**src/rtl/noc_route_pkg.sv**
```systemverilog
// Shared types for the route-select generator: flit layout, default field widths, FSM states.
package noc_route_pkg;

    localparam int DEST_W_DEF = 4;
    localparam int LEN_W_DEF  = 4;

    typedef struct packed {
        logic                  tail;
        logic [DEST_W_DEF-1:0] dest;
        logic [LEN_W_DEF-1:0]  len;
    } flit_t;

    typedef enum logic {
        HEAD = 1'b0,
        BODY = 1'b1
    } route_state_e;

endpackage

```
**src/rtl/route_sel_gen_if.sv**
```systemverilog
// Flit stream bundle: upstream flits in, (flit, select) pairs out to the leaf decoder.
interface route_sel_gen_if #(
    parameter int W = 9
);
    logic [W-1:0] in_data;
    logic         in_valid;
    logic         in_ready;
    logic [W-1:0] out_data;
    logic         out_sel;
    logic         out_valid;
    logic         out_ready;

    modport slave (
        input  in_data, in_valid, out_ready,
        output in_ready, out_data, out_sel, out_valid
    );

    modport master (
        output in_data, in_valid, out_ready,
        input  in_ready, out_data, out_sel, out_valid
    );
endinterface

```
**src/rtl/route_skid_buf.sv**
```systemverilog
// Two-entry valid/ready buffer with fully registered outputs, including the ready back to upstream.
module route_skid_buf #(
    parameter int P = 10
) (
    input  logic         i_clk,
    input  logic         i_rst_n,
    input  logic [P-1:0] i_data,
    input  logic         i_valid,
    output logic         o_ready,
    output logic [P-1:0] o_data,
    output logic         o_valid,
    input  logic         i_ready
);

    logic [P-1:0] r_head;
    logic [P-1:0] r_spare;
    logic [1:0]   r_count;
    logic         r_ready;
    logic         r_valid;

    logic         w_push;
    logic         w_pop;
    logic [P-1:0] w_head_n;
    logic [P-1:0] w_spare_n;
    logic [1:0]   w_count_n;

    assign w_push = i_valid && r_ready;
    assign w_pop  = r_valid && i_ready;

    // The head entry always drives the output; the spare only fills while the head is stalled.
    always_comb begin
        w_head_n  = r_head;
        w_spare_n = r_spare;
        w_count_n = r_count;
        case (r_count)
            2'd0: begin
                if (w_push) begin
                    w_head_n  = i_data;
                    w_count_n = 2'd1;
                end
            end
            2'd1: begin
                if (w_push && w_pop) begin
                    w_head_n = i_data;
                end else if (w_push) begin
                    w_spare_n = i_data;
                    w_count_n = 2'd2;
                end else if (w_pop) begin
                    w_count_n = 2'd0;
                end
            end
            default: begin
                if (w_pop) begin
                    w_head_n  = r_spare;
                    w_count_n = 2'd1;
                end
            end
        endcase
    end

    always_ff @(posedge i_clk or negedge i_rst_n) begin
        if (!i_rst_n) begin
            r_head  <= '0;
            r_spare <= '0;
            r_count <= 2'd0;
            r_ready <= 1'b1;
            r_valid <= 1'b0;
        end else begin
            r_head  <= w_head_n;
            r_spare <= w_spare_n;
            r_count <= w_count_n;
            r_ready <= (w_count_n != 2'd2);
            r_valid <= (w_count_n != 2'd0);
        end
    end

    assign o_ready = r_ready;
    assign o_data  = r_head;
    assign o_valid = r_valid;

endmodule

```
**src/rtl/route_sel_gen.sv**
```systemverilog
// Route-select generator: tags every flit of a packet with the header's dest[LEVEL] bit.
// Optional ROUTE_LEN_CHECK_EN adds a sticky len_err framing check against the header length.
module route_sel_gen
    import noc_route_pkg::*;
#(
    parameter int DEST_W = DEST_W_DEF,
    parameter int LEN_W  = LEN_W_DEF,
    parameter int LEVEL  = 0
) (
    input  logic            i_clk,
    input  logic            i_rst_n,
    route_sel_gen_if.slave  bus
`ifdef ROUTE_LEN_CHECK_EN
    ,
    output logic            o_len_err
`endif
);

    localparam int W = 1 + DEST_W + LEN_W;

    route_state_e r_state;
    logic         r_route;

    logic         w_in_ready;
    logic         w_push;
    logic         w_tail;
    logic         w_dest_bit;
    logic         w_sel_now;
    logic [W:0]   w_out_pkt;

    assign w_push     = bus.in_valid && w_in_ready;
    assign w_tail     = bus.in_data[W-1];
    assign w_dest_bit = bus.in_data[LEN_W+LEVEL];
    assign w_sel_now  = (r_state == HEAD) ? w_dest_bit : r_route;

    // Framing follows the tail bit alone; the route bit is captured only from headers.
    always_ff @(posedge i_clk or negedge i_rst_n) begin
        if (!i_rst_n) begin
            r_state <= HEAD;
            r_route <= 1'b0;
        end else if (w_push) begin
            if (r_state == HEAD) begin
                r_route <= w_dest_bit;
            end
            r_state <= w_tail ? HEAD : BODY;
        end
    end

`ifdef ROUTE_LEN_CHECK_EN
    localparam logic [LEN_W-1:0] L_ONE = LEN_W'(1);

    logic [LEN_W-1:0] r_len_cnt;
    logic             r_len_err;
    logic [LEN_W-1:0] w_len;

    assign w_len = bus.in_data[LEN_W-1:0];

    // Counter holds the number of body flits still expected; the error only observes, never stalls.
    always_ff @(posedge i_clk or negedge i_rst_n) begin
        if (!i_rst_n) begin
            r_len_cnt <= '0;
            r_len_err <= 1'b0;
        end else if (w_push) begin
            if (r_state == HEAD) begin
                r_len_cnt <= w_len;
                if (w_tail && (w_len != '0)) begin
                    r_len_err <= 1'b1;
                end
            end else begin
                r_len_cnt <= r_len_cnt - L_ONE;
                if (w_tail ? (r_len_cnt != L_ONE) : (r_len_cnt == L_ONE)) begin
                    r_len_err <= 1'b1;
                end
            end
        end
    end

    assign o_len_err = r_len_err;
`endif

    route_skid_buf #(
        .P (W + 1)
    ) u_skid (
        .i_clk   (i_clk),
        .i_rst_n (i_rst_n),
        .i_data  ({w_sel_now, bus.in_data}),
        .i_valid (bus.in_valid),
        .o_ready (w_in_ready),
        .o_data  (w_out_pkt),
        .o_valid (bus.out_valid),
        .i_ready (bus.out_ready)
    );

    assign bus.in_ready = w_in_ready;
    assign bus.out_sel  = w_out_pkt[W];
    assign bus.out_data = w_out_pkt[W-1:0];

endmodule
```
**src/flat_wrapper.sv**
```systemverilog
// flat-port wrapper written by rule: the top's interface ports become plain ports
module route_sel_gen_flat import noc_route_pkg::*;
#(
    parameter int DEST_W = DEST_W_DEF,
    parameter int LEN_W  = LEN_W_DEF,
    parameter int LEVEL  = 0
)
  (i_clk, i_rst_n, bus_in_data, bus_in_valid, bus_out_ready, bus_in_ready, bus_out_data, bus_out_sel, bus_out_valid);
  route_sel_gen_if bus_i ();
  input  logic i_clk;
  input  logic i_rst_n;
  input wire logic [$bits(bus_i.in_data)-1:0] bus_in_data;
  input wire logic [$bits(bus_i.in_valid)-1:0] bus_in_valid;
  input wire logic [$bits(bus_i.out_ready)-1:0] bus_out_ready;
  output wire logic [$bits(bus_i.in_ready)-1:0] bus_in_ready;
  output wire logic [$bits(bus_i.out_data)-1:0] bus_out_data;
  output wire logic [$bits(bus_i.out_sel)-1:0] bus_out_sel;
  output wire logic [$bits(bus_i.out_valid)-1:0] bus_out_valid;
  assign bus_i.in_data = bus_in_data;
  assign bus_i.in_valid = bus_in_valid;
  assign bus_i.out_ready = bus_out_ready;
  assign bus_in_ready = bus_i.in_ready;
  assign bus_out_data = bus_i.out_data;
  assign bus_out_sel = bus_i.out_sel;
  assign bus_out_valid = bus_i.out_valid;
  route_sel_gen #(.DEST_W(DEST_W), .LEN_W(LEN_W), .LEVEL(LEVEL)) u_core (.i_clk(i_clk), .i_rst_n(i_rst_n), .bus(bus_i));
endmodule
```
**config.mk**
```make
export PLATFORM = asap7
export DESIGN_NAME = route_sel_gen_flat
export DESIGN_NICKNAME = d
export VERILOG_FILES = /design/src/rtl/noc_route_pkg.sv /design/src/rtl/route_sel_gen_if.sv /design/src/rtl/route_skid_buf.sv /design/src/rtl/route_sel_gen.sv /design/src/flat_wrapper.sv
export SDC_FILE = /design/constraint.sdc
export NUM_CORES = 1
export LEC_CHECK = 0
export BUFFER_PORTS_ARGS = -buffer_cell BUFx2_ASAP7_75t_R
export CELL_PAD_IN_SITES_DETAIL_PLACEMENT = 0
export CELL_PAD_IN_SITES_GLOBAL_PLACEMENT = 1
export CORE_MARGIN = 1.5
export CORE_UTILIZATION = 48
export CORNER = WC
export DETAILED_ROUTE_END_ITERATION = 6
export PLACE_DENSITY_LB_ADDON = 0.05
export RECOVER_POWER = 100
export SYNTH_ARGS = -nofsm -noshare
export SYNTH_HDL_FRONTEND = slang
export SYNTH_SLANG_ARGS = --single-unit
```
**constraint.sdc**
```tcl
# times in ps, capacitances in fF
create_clock -name i_clk -period 700 [get_ports i_clk]
set_input_delay 0 -clock i_clk [delete_from_list [all_inputs] [get_ports i_clk]]
set_output_delay 0 -clock i_clk [all_outputs]
set_load 5 [all_outputs]
```
After elaboration in Yosys (flattened, before gate mapping)
Index checks and enable logic that the tools add are counted.

operators by class
  reductions and logical operators = 8
  equal/unequal tests = 4
  muxes and demuxes = 12
  bitwise operators = 1

operators by type and width
  kind                count
  $mux 10             3
  $pmux 10 s2         1
  $mux 2              5
  $ne 2x2->1 const B  3
  $reduce_and 3->1    2
  $pmux 2 s2          1
  $logic_and 1x1->1   3
  $reduce_bool 3->1   1
  $eq 2x1->1 const B  1
  $logic_not 2->1     1
  $mux 1              2
  $reduce_bool 2->1   1
  $not 1->1           1

storage, ports and cells
  bits in registers = 26
  input port bits = 13
  logic and storage cells = 32
  output and inout bits = 12

Longest topological paths before layout
Gate-level depths: netlist of the first run.

  word-level depth = 6
  gate-level depth with buffers = 5
  gate-level depth less buffers = 4

Cells and area by module
From an unflattened synthesis of the first run, not the netlist that was laid out.

unflattened totals
  cells, all modules = 141
  area total of the unflattened synthesis = 19.814 µm²

by module, submodules not included
  module          instances  seq. area each (µm²)  cells each  area an instance (µm²)
  route_skid_buf  1          9.098                 129         18.138
  route_sel_gen   1          0.758                 12          1.677

Worst setup path before layout of the first run
Ideal clock, no wire load.

  path type = register to register
  start = register u_core.u_skid.r_ready (netlist: u_core.u_skid.o_ready)
  end = register u_core.u_skid.r_spare[2]
  setup slack = 374.1 ps
  buffers on the path = 1
  setup time = 34.8 ps
  data arrival time = 291.2 ps
  stages on the path, launching flop included = 6
  clock period less this slack = 325.9 ps
  required time = 665.2 ps
  cell sequence = DFFASRHQNx1 > INVx5 > AND4x2 > BUFx6f > AND3x1 > AO21x2

on the way
  word-level cells in the longest chain between the ends = 4

ends and longest elaborated chain
  what                                   RTL line              text
  start, declared                        route_skid_buf.sv:18  logic r_ready;
  start signal, assigned                 route_skid_buf.sv:72  r_ready <= (w_count_n != 2'd2);
  $logic_and 1x1->1 (*)                  route_skid_buf.sv:27  assign w_push = i_valid && r_ready;
  $logic_and 1x1->1                      route_skid_buf.sv:43  if (w_push && w_pop) begin
  $not 1->1 (no source line)             --
  $reduce_and 3->1 (no source line) (*)  --
  end signal, assigned                   route_skid_buf.sv:70  r_spare <= w_spare_n;
  end, declared                          route_skid_buf.sv:16  logic [P-1:0] r_spare;

Every way passes the cells marked *; elsewhere a longest branch is shown, timed or not.
A chain may end at the register's enable or synchronous reset.

Worst setup path in the final report of the first run
  start = register u_core.u_skid.r_count[1]
  end = register u_core.u_skid.r_head[4] (netlist: u_core.u_skid.o_data[4])

on the way
  word-level cells in the longest chain between the ends = 3
  elaborated cells on any way between the ends = 7
  those cells by class = eq/ne: 3; mux: 1; reduce/logical: 3

ends and longest elaborated chain
  what                                                                     RTL line              text
  start, declared                                                          route_skid_buf.sv:17  logic [1:0] r_count;
  start signal, assigned                                                   route_skid_buf.sv:71  r_count <= w_count_n;
  $eq 2x1->1 / $logic_not 2->1 (equally long branches)                     route_skid_buf.sv:35  case (r_count)
  $ne 2x2->1 (no source line) / $reduce_bool 3->1 (equally long branches)  --
  $reduce_and 3->1 (no source line)                                        --
  end signal, assigned                                                     route_skid_buf.sv:69  r_head <= w_head_n;
  end, declared                                                            route_skid_buf.sv:15  logic [P-1:0] r_head;

Several ways; a longest one is shown, not always the timed one.

==> results by group, run 1 <==
Run status
  – Status: complete, no violations

Critical path
  – Slowest stage delay, CP: 141 ps
  – CP Data Required Time: 742 ps
  – Crit-path max FO: 14
  – Slowest CP cell: DFFASRHQNx1
  – Critical setup path kind: register to register
  – Worst EP arrival: 515 ps
  – CP Launch Type: register
  – CP Cell Sequence: BUFx2 > AO22x1 > NAND2x1 > OAI21x1
  – Crit end category: register

Synthesis
  – Unique masters post-synth: 20
  – Mapped Cells: 136
  – Flops & latches, synth: 26
  – Post-synthesis cell area: 19.6 sq um
  – Synthesis Warnings: 1
  – Syn Area/Cell: 0.144 sq um
  – Seq/Total Area, Yosys: 50.4%

Timing
  – Setup TNS: 0 ps
  – Fin crit period: 473 ps
  – Worst slew pin tran: 173 ps
  – RSZ-0062 raised after global routing: false
  – Hold Slack: 1.85 ps
  – Fin. max-slew vios: 0
  – Tcrit/Tclk final: 67.6%
  – Setup skew after layout: 7.18 ps
  – Final Hold Viols: 0
  – Setup violators final: 0
  – Relative slew slack: 45.8%
  – Max Fclk: 2110 MHz

Route
  – Routed via count: 1443
  – DRT Wirelength: 366 microns
  – Number of vias per cell: 5.68
  – WL/cell: 1.44 microns
  – Number of DRC markers in iteration 0: 32
  – Antenna Nets Post-Route: 0
  – Remaining routing DRC violations: 0
  – DRT Pass-1 Iters: 2

Finish
  – Synth-to-Final Area Change: 28.4%
  – Util after Layout: 63.5%
  – Diodes inserted: 0
  – Fraction of layout cells with a size suffix above 1: 35.6%
  – Nets: 223

Floorplan
  – Core Area: 39.6 sq um
  – IO Pins: 25
  – Die W: 9.38 microns
  – Row cnt: 23
  – Die Y: 9.38 microns
  – Die area: 88.1 sq um
  – Effective utilization at floorplan: 49.4%

GRT
  – First-pass GRT wire length: 627 microns
  – Pin count of the biggest net entering global routing: 27
  – Total gr overflow: 0
  – Vias in the first global route: 1344
  – Global-route usage over all layers: 5.39%

Clock network
  – CTS sink cnt: 26
  – Cell chosen for the clock root: BUFx2
  – CTS max path bufs: 2
  – Postcts setup bufs: 0
  – CTS tree: built
  – Worst-Skew Late Latency: 73 ps
  – Worst-path clk slew: 65 ps
  – H-tree levels: 1
  – Total CTS buffers: 3

Place
  – RePlAce Congestion: 0.480
  – Port Buffers: 24
  – Dpl hpwl: 281 microns

Worst hold path
  – Worst min path class: input port to register

Job
  – Maximum capacitance violations: 0

Pwr
  – Leak Pwr: 209 nW
  – Pwr Density: 7270 mW/mm^2
  – Max VDD drop: 0.00218 V
  – Overall power: 183 uW
-- per-layer routing --
metal / vias to the layer above / global-route usage (%) / routed length [microns]
M1: 563 / - / -
M2: 786 / 12.7 / 155
M3: 77 / 10.3 / 171
M4: 17 / 1.57 / 24
M5: 0 / 1.77 / 15
M6: 0 / 0 / 0
M7: - / 0 / 0
-- worst max-delay path, delay by kind of cell (launching register included) --
family | cells | cell delay [ps]
compound gates | 2 | 129
simple gates | 1 | 85
buf+inv | 1 | 82
flops | 1 | 141
-- power breakdown --
part / switching, mW / leakage, nW / internal [mW] / total, mW
Clock: 0.00973 / 2.83 / 0.00349 / 0.0132
Sequential: 0.0131 / 65.1 / 0.0600 / 0.0731
Combinational: 0.0553 / 141 / 0.0409 / 0.0963
-- layout by cell type (no fill, tap or decap), types with 2 or more instances in the layout --
cell type and count:
BUFx2 53, DFFASRHQNx1 26, TIEHIx1 26, INVx1 21
AND3x1 21, NAND2x1 13, AOI21x1 12, AO21x1 10
OA21x2 10, AO21x2 6, AND2x2 2, OAI21x1 2
-- stage by stage --
step,cell area (sq um),instances,worst slack (ps)
after floorplan,20.7,161,374
after CTS,25.2,254,247
final,25.1,254,227
after global placement,23.2,226,269
after global routing,25.1,254,200
after detailed placement,23.2,226,257
-- cells by family after synthesis --
logic type | share of synthesized area (%)
AOI/OAI and AO/OA | 22.6
buffers and inverters | 9.09
DFF | 50.4
other | 0.224
and+or+nand+nor | 17.7
-- Yosys cell counts --
cell,n,share of area (%)
AO21x2,6,3.1
AOI21x1,12,7.2
DFFASRHQNx1,26,50
NAND2x1,12,5.4
INVx5,1,0.52
BUFx3,3,1.3
INVx4,1,0.45
AO21x1,10,4.5
BUFx4f,1,0.60
AOI22x1,1,0.75
AND3x1,21,9.4
AND2x2,2,0.89
AND4x2,1,0.60
INVx1,21,4.7
NAND2x2,2,1.5
TIEHIx1,1,0.22
AO22x1,1,0.67
BUFx6f,2,1.5
OA21x2,10,5.2
OAI21x1,2,1.2
-- timing repair --
item,4_1_cts,5_1_grt
hold buffers,25,0
gates resized for setup,0,0
endpoints found under the hold margin,42,0
-- sequential cells by signal, summed over array words and instances, names as in the netlist --
register	cells
u_core.r_state	1
u_core.u_skid.r_count	2
u_core.u_skid.r_spare	10
u_core.u_skid.o_ready	1
u_core.u_skid.o_data	10
u_core.r_route	1
u_core.u_skid.o_valid	1
-- worst paths after layout --
path                                           from                       end  slack [ps]  cells after the start
max in group asynchronous                   i_rst_n     u_core.u_skid.o_ready         597                      4
min                                  bus_in_data[4]  u_core.u_skid.r_spare[4]           2                      5
max reg2reg                u_core.u_skid.r_count[1]   u_core.u_skid.o_data[4]         227                      4
max                        u_core.u_skid.r_count[1]   u_core.u_skid.o_data[4]         227                      4
min reg2reg                u_core.u_skid.r_spare[4]  u_core.u_skid.r_spare[4]          82                      1
min in group asynchronous                   i_rst_n   u_core.u_skid.o_data[2]          12                      4
-- cell type report --
cell class,count,area [sq um]
tap,46,1.34
sequential,26,9.86
inverter,23,1.11
fill,238,14.4
tie,26,1.14
clock buffer,3,0.219
timing repair buffer,50,3.65
multi-input combinational,80,7.81
(Power assumes the default switching activity.)
==> run 2, diff against run 1 <==
--- a/config.mk
+++ b/config.mk
@@ -9,7 +9,7 @@
 export CELL_PAD_IN_SITES_DETAIL_PLACEMENT = 0
 export CELL_PAD_IN_SITES_GLOBAL_PLACEMENT = 1
 export CORE_MARGIN = 1.5
-export CORE_UTILIZATION = 48
+export CORE_UTILIZATION = 40
 export CORNER = WC
 export DETAILED_ROUTE_END_ITERATION = 6
 export PLACE_DENSITY_LB_ADDON = 0.05
==> constraint.sdc (replaced) <==
# times in ps, capacitances in fF
create_clock -name i_clk -period 430 [get_ports i_clk]
set_input_delay 0 -clock i_clk [delete_from_list [all_inputs] [get_ports i_clk]]
set_output_delay 0 -clock i_clk [all_outputs]
set_load 5 [all_outputs]
==> run 2 against run 1 <==
Against the previous run: critical endpoint is now u_core.u_skid.o_data[7]; global-route usage decreased by 0.45 points; first-iteration DRC count decreased by 53%; worst hold slack improved by 3.0 ps; clock skew increased by 0.30 ps; maximum frequency increased by 28%; worst setup slack got worse by 170 ps; core utilization decreased by 9.5 points; cell count increased by 2.0%; critical path type unchanged.
==> results by group, run 2 (same netlist as run 1, synthesis figures left out) <==
Critical path
  – CP Depth: 5 (+1)
  – CP Launch Type: register
  – Crit end category: register
  – Worst Path Buf+Inv: 2 (+1)
  – Worst EP arrival: 416 ps (-100 ps)
  – Delay-heaviest family, CP: flip-flops
  – Reg2reg path depth: 5 (+1)
  – Critical setup path kind: register to register
  – Slowest stage delay, CP: 132 ps (-10 ps)
  – CP Data Required Time: 475 ps (-267 ps)
  – CP Cell Sequence: INVx1 > AO21x1 > BUFx2 > AND3x1 > AOI21x1
  – Slowest CP cell: DFFASRHQNx1
  – Crit-path max FO: 11 (-3)

Place
  – Dpl hpwl: 279 microns (-0.61%)
  – RePlAce Congestion: 0.485 (+0.94%)
  – Port Buffers: 24 (unchanged)
  – Post-DP Area: 23.3 sq um (+0.82%)

Floorplan
  – Die W: 9.99 microns (+6.5%)
  – Effective utilization at floorplan: 41.6% (-7.8 points)
  – IO Pins: 25 (unchanged)
  – Die area: 99.9 sq um (+13%)
  – Row cnt: 25 (+8.7%)
  – Core Area: 47.0 sq um (+19%)
  – Die Y: 9.99 microns (+6.5%)

Route
  – Remaining routing DRC violations: 0 (unchanged)
  – Number of vias per cell: 5.33 (-6.1%)
  – WL/cell: 1.49 microns (+3.7%)
  – Number of DRC markers in iteration 0: 15 (-53%)
  – DRT Wirelength: 387 microns (+5.7%)
  – M4 wire length: 20 microns (-17%)
  – Antenna Nets Post-Route: 0 (unchanged)
  – DRT Pass-1 Iters: 3 (+1)
  – Routed via count: 1381 (-4.3%)
  – Routed M2 length: 166 microns (+7.1%)
  – Wire length on M3: 185 microns (+8.2%)

Finish
  – Fraction of layout cells with a size suffix above 1: 36.8% (+1.3 points)
  – Layout fillers: 272 (+14%)
  – Final Cell Area: 25.4 sq um (+1.0%)
  – Commonest non-fill, non-tap cell in the layout: BUFx2
  – Diodes inserted: 0 (unchanged)
  – Most frequent cells in the layout: BUFx2 (54), DFFASRHQNx1 (26), TIEHIx1 (26), INVx1 (21), AND3x1 (21)
  – Synth-to-Final Area Change: 29.7%
  – Register Area: 9.86 sq um (unchanged)
  – Nets: 224 (+0.45%)
  – Multi-input logic area: 7.89 sq um (+0.93%)

Timing
  – Setup violators final: 0 (unchanged)
  – Tcrit/Tclk final: 86.2% (+19 points)
  – Worst slew pin tran: 181 ps (+7.16 ps)
  – Relative slew slack: 43.6% (-2.2 points)
  – Max Fclk: 2700 MHz (+28%)
  – Setup TNS: 0 ps (unchanged)
  – Final Hold Viols: 0 (unchanged)
  – Fin crit period: 371 ps (-102 ps)
  – RSZ-0062 raised after global routing: false
  – Fin. max-slew vios: 0 (unchanged)
  – Setup skew after layout: 7.49 ps (+0.303 ps)

Clock network
  – CTS sink cnt: 26 (unchanged)
  – CTS tree: built
  – Total CTS buffers: 3 (unchanged)
  – Worst-path clk slew: 62 ps (-3 ps)
  – Cell chosen for the clock root: BUFx2
  – H-tree levels: 1 (unchanged)
  – Worst-Skew Late Latency: 73 ps (about the same)
  – CTS max path bufs: 2 (unchanged)
  – Post-cts sizing count: 0 (unchanged)

Worst hold path
  – Hold Path Cell Cnt: 5 (unchanged)
  – Worst min path class: input port to register

Run status
  – Status: complete, no violations

GRT
  – Pin count of the biggest net entering global routing: 27 (unchanged)
  – Total gr overflow: 0 (unchanged)
  – Global-route usage over all layers: 4.94% (-0.45 points)
  – Vias in the first global route: 1380 (+2.7%)
  – First-pass GRT wire length: 634 microns (+1.1%)

Job
  – Maximum capacitance violations: 0 (unchanged)

Pwr
  – Leak Pwr: 211 nW (+1.0%)
  – Max VDD drop: 0.00256 V (+17%)
  – Pwr Density: 11800 mW/mm^2 (+62%)
==> run 2: cell types whose count changed in the layout (fill, tap and decap cells not counted) <==
cell,delta
AND4x1,-1
AND4x2,+1
BUFx2,+1
NAND2x1,-1
NAND2x2,+1
==> run 2: tightest hold or removal path, stage by stage <==
cell and delay, ps:
BUFx2 23, BUFx2 28, INVx1 13, AND3x1 35, AOI21x1 13
==> run 2: repair_timing <==
item / CTS / global route
hold buffers: 25 / 0
endpoints found under the hold margin: 42 / 0
setup buffers: 0 / 0
==> run 2: final cells by class <==
cell class                 count  area share (%)
multi-input combinational     80            31.1
timing repair buffer          51            14.6
sequential                    26            38.8
tap                           50            5.74
clock buffer                   3           0.862
tie                           26            4.48
inverter                      23            4.37
==> run 2: worst paths after layout <==
check	from	to	slack [ps]
max reg2reg	u_core.u_skid.r_count[1]	u_core.u_skid.o_data[7]	59
max	u_core.u_skid.r_count[1]	u_core.u_skid.o_data[7]	59
min	bus_in_data[4]	u_core.u_skid.r_spare[4]	5
min in group asynchronous	i_rst_n	u_core.u_skid.r_spare[9]	14
max in group asynchronous	i_rst_n	u_core.u_skid.o_ready	323
min reg2reg	u_core.u_skid.o_data[8]	u_core.u_skid.o_data[8]	83
==> run 2: where the power goes <==
| part | internal [mW] | switching, mW |
|---|---|---|
| Sequential | 0.0977 | 0.0210 |
| Clock | 0.00568 | 0.0156 |
| Combinational | 0.0678 | 0.0918 |
| Total | 0.171 | 0.128 |
==> run 2: metrics by stage <==
| step | hold WS (ps) | utilization, % | worst slack [ps] | instances | power (mW) |
|---|---|---|---|---|---|
| finish | 4.83 | 54.0 | 59.2 | 259 | 0.300 |
| global route | 3.30 | 54.0 | 45.6 | 259 | 0.312 |
| CTS | 2.55 | 54.0 | 57.1 | 259 | 0.302 |
| detailed placement | 42.8 | 49.6 | 63.2 | 231 | 0.278 |
| global placement | 41.5 | 49.6 | 72.2 | 231 | 0.276 |
| floorplan | -42.8 | - | 104 | 161 | 0.253 |
==> run 2: routing by layer <==
| metal | up-vias | GRT usage (%) | share of wire (%) |
|---|---|---|---|
| M2 | 753 | 11.4 | 43 |
| M6 | 0 | 0 | 0 |
| M4 | 15 | 1.39 | 5.2 |
| M3 | 48 | 9.52 | 48 |
| M1 | 565 | - | - |
| M7 | - | 0 | 0 |
| M5 | 0 | 1.73 | 3.6 |
==> run 3, diff against run 2 <==
--- a/config.mk
+++ b/config.mk
@@ -16,4 +16,6 @@
 export RECOVER_POWER = 100
 export SYNTH_ARGS = -nofsm -noshare
 export SYNTH_HDL_FRONTEND = slang
+export SYNTH_HIERARCHICAL = 1
+export SYNTH_MINIMUM_KEEP_SIZE = 0
 export SYNTH_SLANG_ARGS = --single-unit
==> run 3 against run 2 <==
Against the previous run: worst hold slack gained 0.58 ps; count of clock-buffer cells in the layout grew 1; sequential share of layout area shrank 0.59 points; critical path depth shrank 1; maximum frequency shrank 3.4%; clock skew is essentially flat; sequential power is essentially flat; flip-flop and latch count is the same; final area grew 1.6%; synthesized area grew 1.3%.
==> results by group, run 3 <==
Synthesis
  – Syn Area/Cell: 0.141 sq um (-2.3%)
  – Area share of the largest cell type after synthesis: 49.7% (-0.63 points)
  – Synthesis Warnings: 34 (+33)
  – Unique masters post-synth: 20 (unchanged)
  – Mapped Cells: 141 (+3.7%)
  – Post-synth ARST share: 100% (unchanged)
  – Synth top cells by count: DFFASRHQNx1 (26), INVx1 (23), AND3x1 (21)
  – XOR/XNOR Fraction of Synth Area: 0% (unchanged)
  – Compound-gate portion of the synthesized area: 20.9% (-1.7 points)
  – Synth area leader: DFFASRHQNx1
  – Flops & latches, synth: 26 (unchanged)
  – Post-synthesis simple-gate area fraction: 19.9% (+2.2 points)
  – Most frequent cell after synthesis: DFFASRHQNx1
  – Main combinational cell family by area after synthesis: compound AO/OA/AOI/OAI gates
  – Seq/Total Area, Yosys: 49.7% (-0.63 points)
  – Post-synth top flop: DFFASRHQNx1
  – Post-synthesis cell area: 19.8 sq um (+1.3%)
  – Adder-cell area share of the yosys netlist: 0% (unchanged)
  – Top post-synthesis cells by area: DFFASRHQNx1 (50%), AND3x1 (9.3%), NAND2x1 (7.1%), AOI21x1 (6.5%), AO21x2 (5.2%)

Worst hold path
  – Worst min path class: input port to register
  – Hold Path Cell Cnt: 4 (-1)
  – Min-Delay Endpoint: u_core/u_skid/r_spare[0]
  – Min-delay src: bus_out_ready

Clock network
  – CTS tree: built
  – Total CTS buffers: 3 (unchanged)
  – CTS max path bufs: 2 (unchanged)
  – Worst-path clk slew: 67 ps (+5 ps)
  – Worst-Skew Late Latency: 75 ps (+2 ps)
  – CTS sink cnt: 26 (unchanged)
  – H-tree levels: 1 (unchanged)
  – Post-cts sizing count: 0 (unchanged)
  – Cell chosen for the clock root: BUFx2

Pwr
  – Combinational power share: 52.7% (-0.6 points)
  – Share of power burned in the clock network: 9.2% (+2.1 points)
  – Leak Pwr: 214 nW (+1.2%)
  – Cell internal pwr: 178 uW (+3.8%)
  – Pwr Density: 11900 mW/mm^2 (+0.69%)
  – P_sw: 129 uW (+0.14%)
  – Overall power: 307 uW (+2.3%)
  – Flop pwr share: 38.1% (-1.5 points)
  – Max VDD drop: 0.00205 V (-20%)
  – Switching share of power: 41.9% (-0.89 points)

Timing
  – Worst slew pin tran: 179 ps (-1.46 ps)
  – Max Fclk: 2610 MHz (-3.4%)
  – Fin crit period: 384 ps (+13.0 ps)
  – Tcrit/Tclk final: 89.3% (+3.0 points)
  – Setup skew after layout: 7.50 ps (+0.0194 ps)
  – Fin. max-slew vios: 0 (unchanged)
  – Setup TNS: 0 ps (unchanged)
  – Setup violators final: 0 (unchanged)
  – Setup ws final: 46.2 ps (-13.0 ps)
  – Relative slew slack: 44.0% (+0.46 points)
  – Final Hold Viols: 0 (unchanged)
  – RSZ-0062 raised after global routing: false

Critical path
  – CP Data Required Time: 505 ps (+30 ps)
  – Worst EP arrival: 459 ps (+43 ps)
  – CP Launch Type: register
  – Crit-path max FO: 13 (+2)
  – CP Cell Sequence: INVx1 > AND4x2 > NAND2x1 > AO21x2
  – Reg2reg end: u_core/u_skid/r_spare[6]
  – R2r setup slk: 46 ps (-13 ps)
  – R2R Path Start: u_core/u_skid/o_ready
  – Slowest CP cell: AND4x2
  – Critical setup path kind: register to register
  – Worst Path Buf+Inv: 1 (-1)
  – Delay-heaviest family, CP: simple AND/OR/NAND/NOR gates
  – Reg2reg path depth: 4 (-1)
  – Slowest stage delay, CP: 106 ps (-26 ps)
  – Crit end category: register

Route
  – M4 wire length: 26 microns (+30%)
  – Number of DRC markers in iteration 0: 34 (+19)
  – Remaining routing DRC violations: 0 (unchanged)
  – Antenna Nets Post-Route: 0 (unchanged)
  – Wire length on M3: 180 microns (-2.7%)
  – Routed via count: 1488 (+7.7%)
  – DRT Wirelength: 398 microns (+2.8%)
  – DRT Pass-1 Iters: 2 (-1)
  – WL/cell: 1.51 microns (+0.89%)
  – Number of vias per cell: 5.64 (+5.7%)
  – Max Used Layer: M5
  – Routed M2 length: 171 microns (+3.0%)

Floorplan
  – Die Y: 10.0 microns (+0.45%)
  – IO Pins: 25 (unchanged)
  – Die W: 10.0 microns (+0.45%)
  – Die area: 101 sq um (+0.90%)
  – Effective utilization at floorplan: 41.8% (+0.20 points)
  – Row cnt: 25 (unchanged)
  – Core Area: 47.4 sq um (+0.78%)

Place
  – RePlAce Congestion: 0.505 (+4.0%)
  – Port Buffers: 24 (unchanged)
  – Dpl hpwl: 284 microns (+1.9%)
  – Pre-CTS WS: 76.3 ps (+13.1 ps)
  – Placed cells: 235 (+1.7%)

Run status
  – Status: complete, no violations

Finish
  – Commonest non-fill, non-tap cell in the layout: BUFx2
  – Diodes inserted: 0 (unchanged)
  – Synth-to-Final Area Change: 30.1%
  – Most frequent cells in the layout: BUFx2 (54), DFFASRHQNx1 (26), TIEHIx1 (26), INVx1 (24), AND3x1 (21)
  – Nets: 228 (+1.8%)
  – Post-Layout Cell Count: 264 (+1.9%)
  – Fraction of layout cells with a size suffix above 1: 36.9% (+0.074 points)

GRT
  – Pin count of the biggest net entering global routing: 27 (unchanged)
  – Vias in the first global route: 1424 (+3.2%)
  – Total gr overflow: 0 (unchanged)
  – First-pass GRT wire length: 674 microns (+6.3%)
  – Global-route usage over all layers: 5.18% (+0.23 points)

Job
  – Maximum capacitance violations: 0 (unchanged)
-- run 3: cell types whose count changed after synthesis, moves of 2 or more --
cell | previous run | this run
OAI21x1 | 2 | 0
AND4x1 | 0 | 2
NAND2x1 | 12 | 16
INVx3 | 0 | 2
INVx1 | 21 | 23
AO21x2 | 6 | 10
AO21x1 | 10 | 6
AND2x2 | 2 | 0
-- run 3: kinds of logic (layout without fill, tap and decap cells) --
group                  count (synthesis)  in the layout
other                                  2             26
and+or+nand+nor                       43             43
DFF                                   26             26
AOI/OAI and AO/OA                     39             39
buffers and inverters                 31             80
-- run 3: worst reg2reg max path, stage delays in order (launching register included) --
cell and delay, ps:
DFFASRHQNx1 99, INVx1 59, AND4x2 107, NAND2x1 65, AO21x2 55
-- run 3: per-stage QoR --
stage | utilization, % | hold WS, ps | cell area [sq um]
finish | 54.4 | 5.41 | 25.8
global placement | 49.8 | 39.8 | 23.6
CTS | 54.5 | 0.977 | 25.8
detailed placement | 49.8 | 40.5 | 23.6
floorplan | - | -42.8 | 20.9
global route | 54.4 | 2.71 | 25.8
-- run 3: final cells by class --
type / instances / area [sq um]
Tie cell: 26 / 1.14
Sequential cell: 26 / 9.86
Tap cell: 50 / 1.46
Timing Repair Buffer: 51 / 3.72
Inverter: 25 / 1.12
Clock buffer: 4 / 0.394
Fill cell: 280 / 21.6
Multi-Input combinational cell: 82 / 8.09
-- run 3: worst max path at each step --
| stage | start | end | slack (ps) | depth (start not counted) |
|---|---|---|---|---|
| 2_1_floorplan | u_core/u_skid/o_ready | u_core/u_skid/r_spare[2] | 99 | 5 |
| 3_3_place_gp | u_core/u_skid/o_ready | u_core/u_skid/r_spare[8] | 85 | 4 |
| 3_5_place_dp | u_core/u_skid/r_count[1] | u_core/u_skid/o_data[9] | 76 | 4 |
| 4_1_cts | u_core/u_skid/r_count[1] | u_core/u_skid/o_data[9] | 72 | 4 |
| 5_1_grt | u_core/u_skid/o_ready | u_core/u_skid/r_spare[6] | 31 | 4 |
| 6_report | u_core/u_skid/o_ready | u_core/u_skid/r_spare[6] | 46 | 4 |
-- run 3: power groups by stage --
stage | registers (mW) | logic (mW) | clock network [mW]
detailed placement | 0.119 | 0.158 | 0
global route | 0.119 | 0.172 | 0.0305
CTS | 0.117 | 0.163 | 0.0290
finish | 0.117 | 0.162 | 0.0283
global placement | 0.119 | 0.158 | 0
floorplan | 0.116 | 0.137 | 0
-- run 3: timing repair --
item                                    4_1_cts  5_1_grt
endpoints found under the setup margin        0        0
setup buffers                                 0        0
hold buffers                                 25        0
endpoints found under the hold margin        42        0
-- run 3: metal layers --
metal,GRT usage [%],vias to the layer above
M1,-,578
M2,12.1,825
M3,9.43,68
M4,1.74,17
M5,2.10,0
M6,0,0
M7,0,-
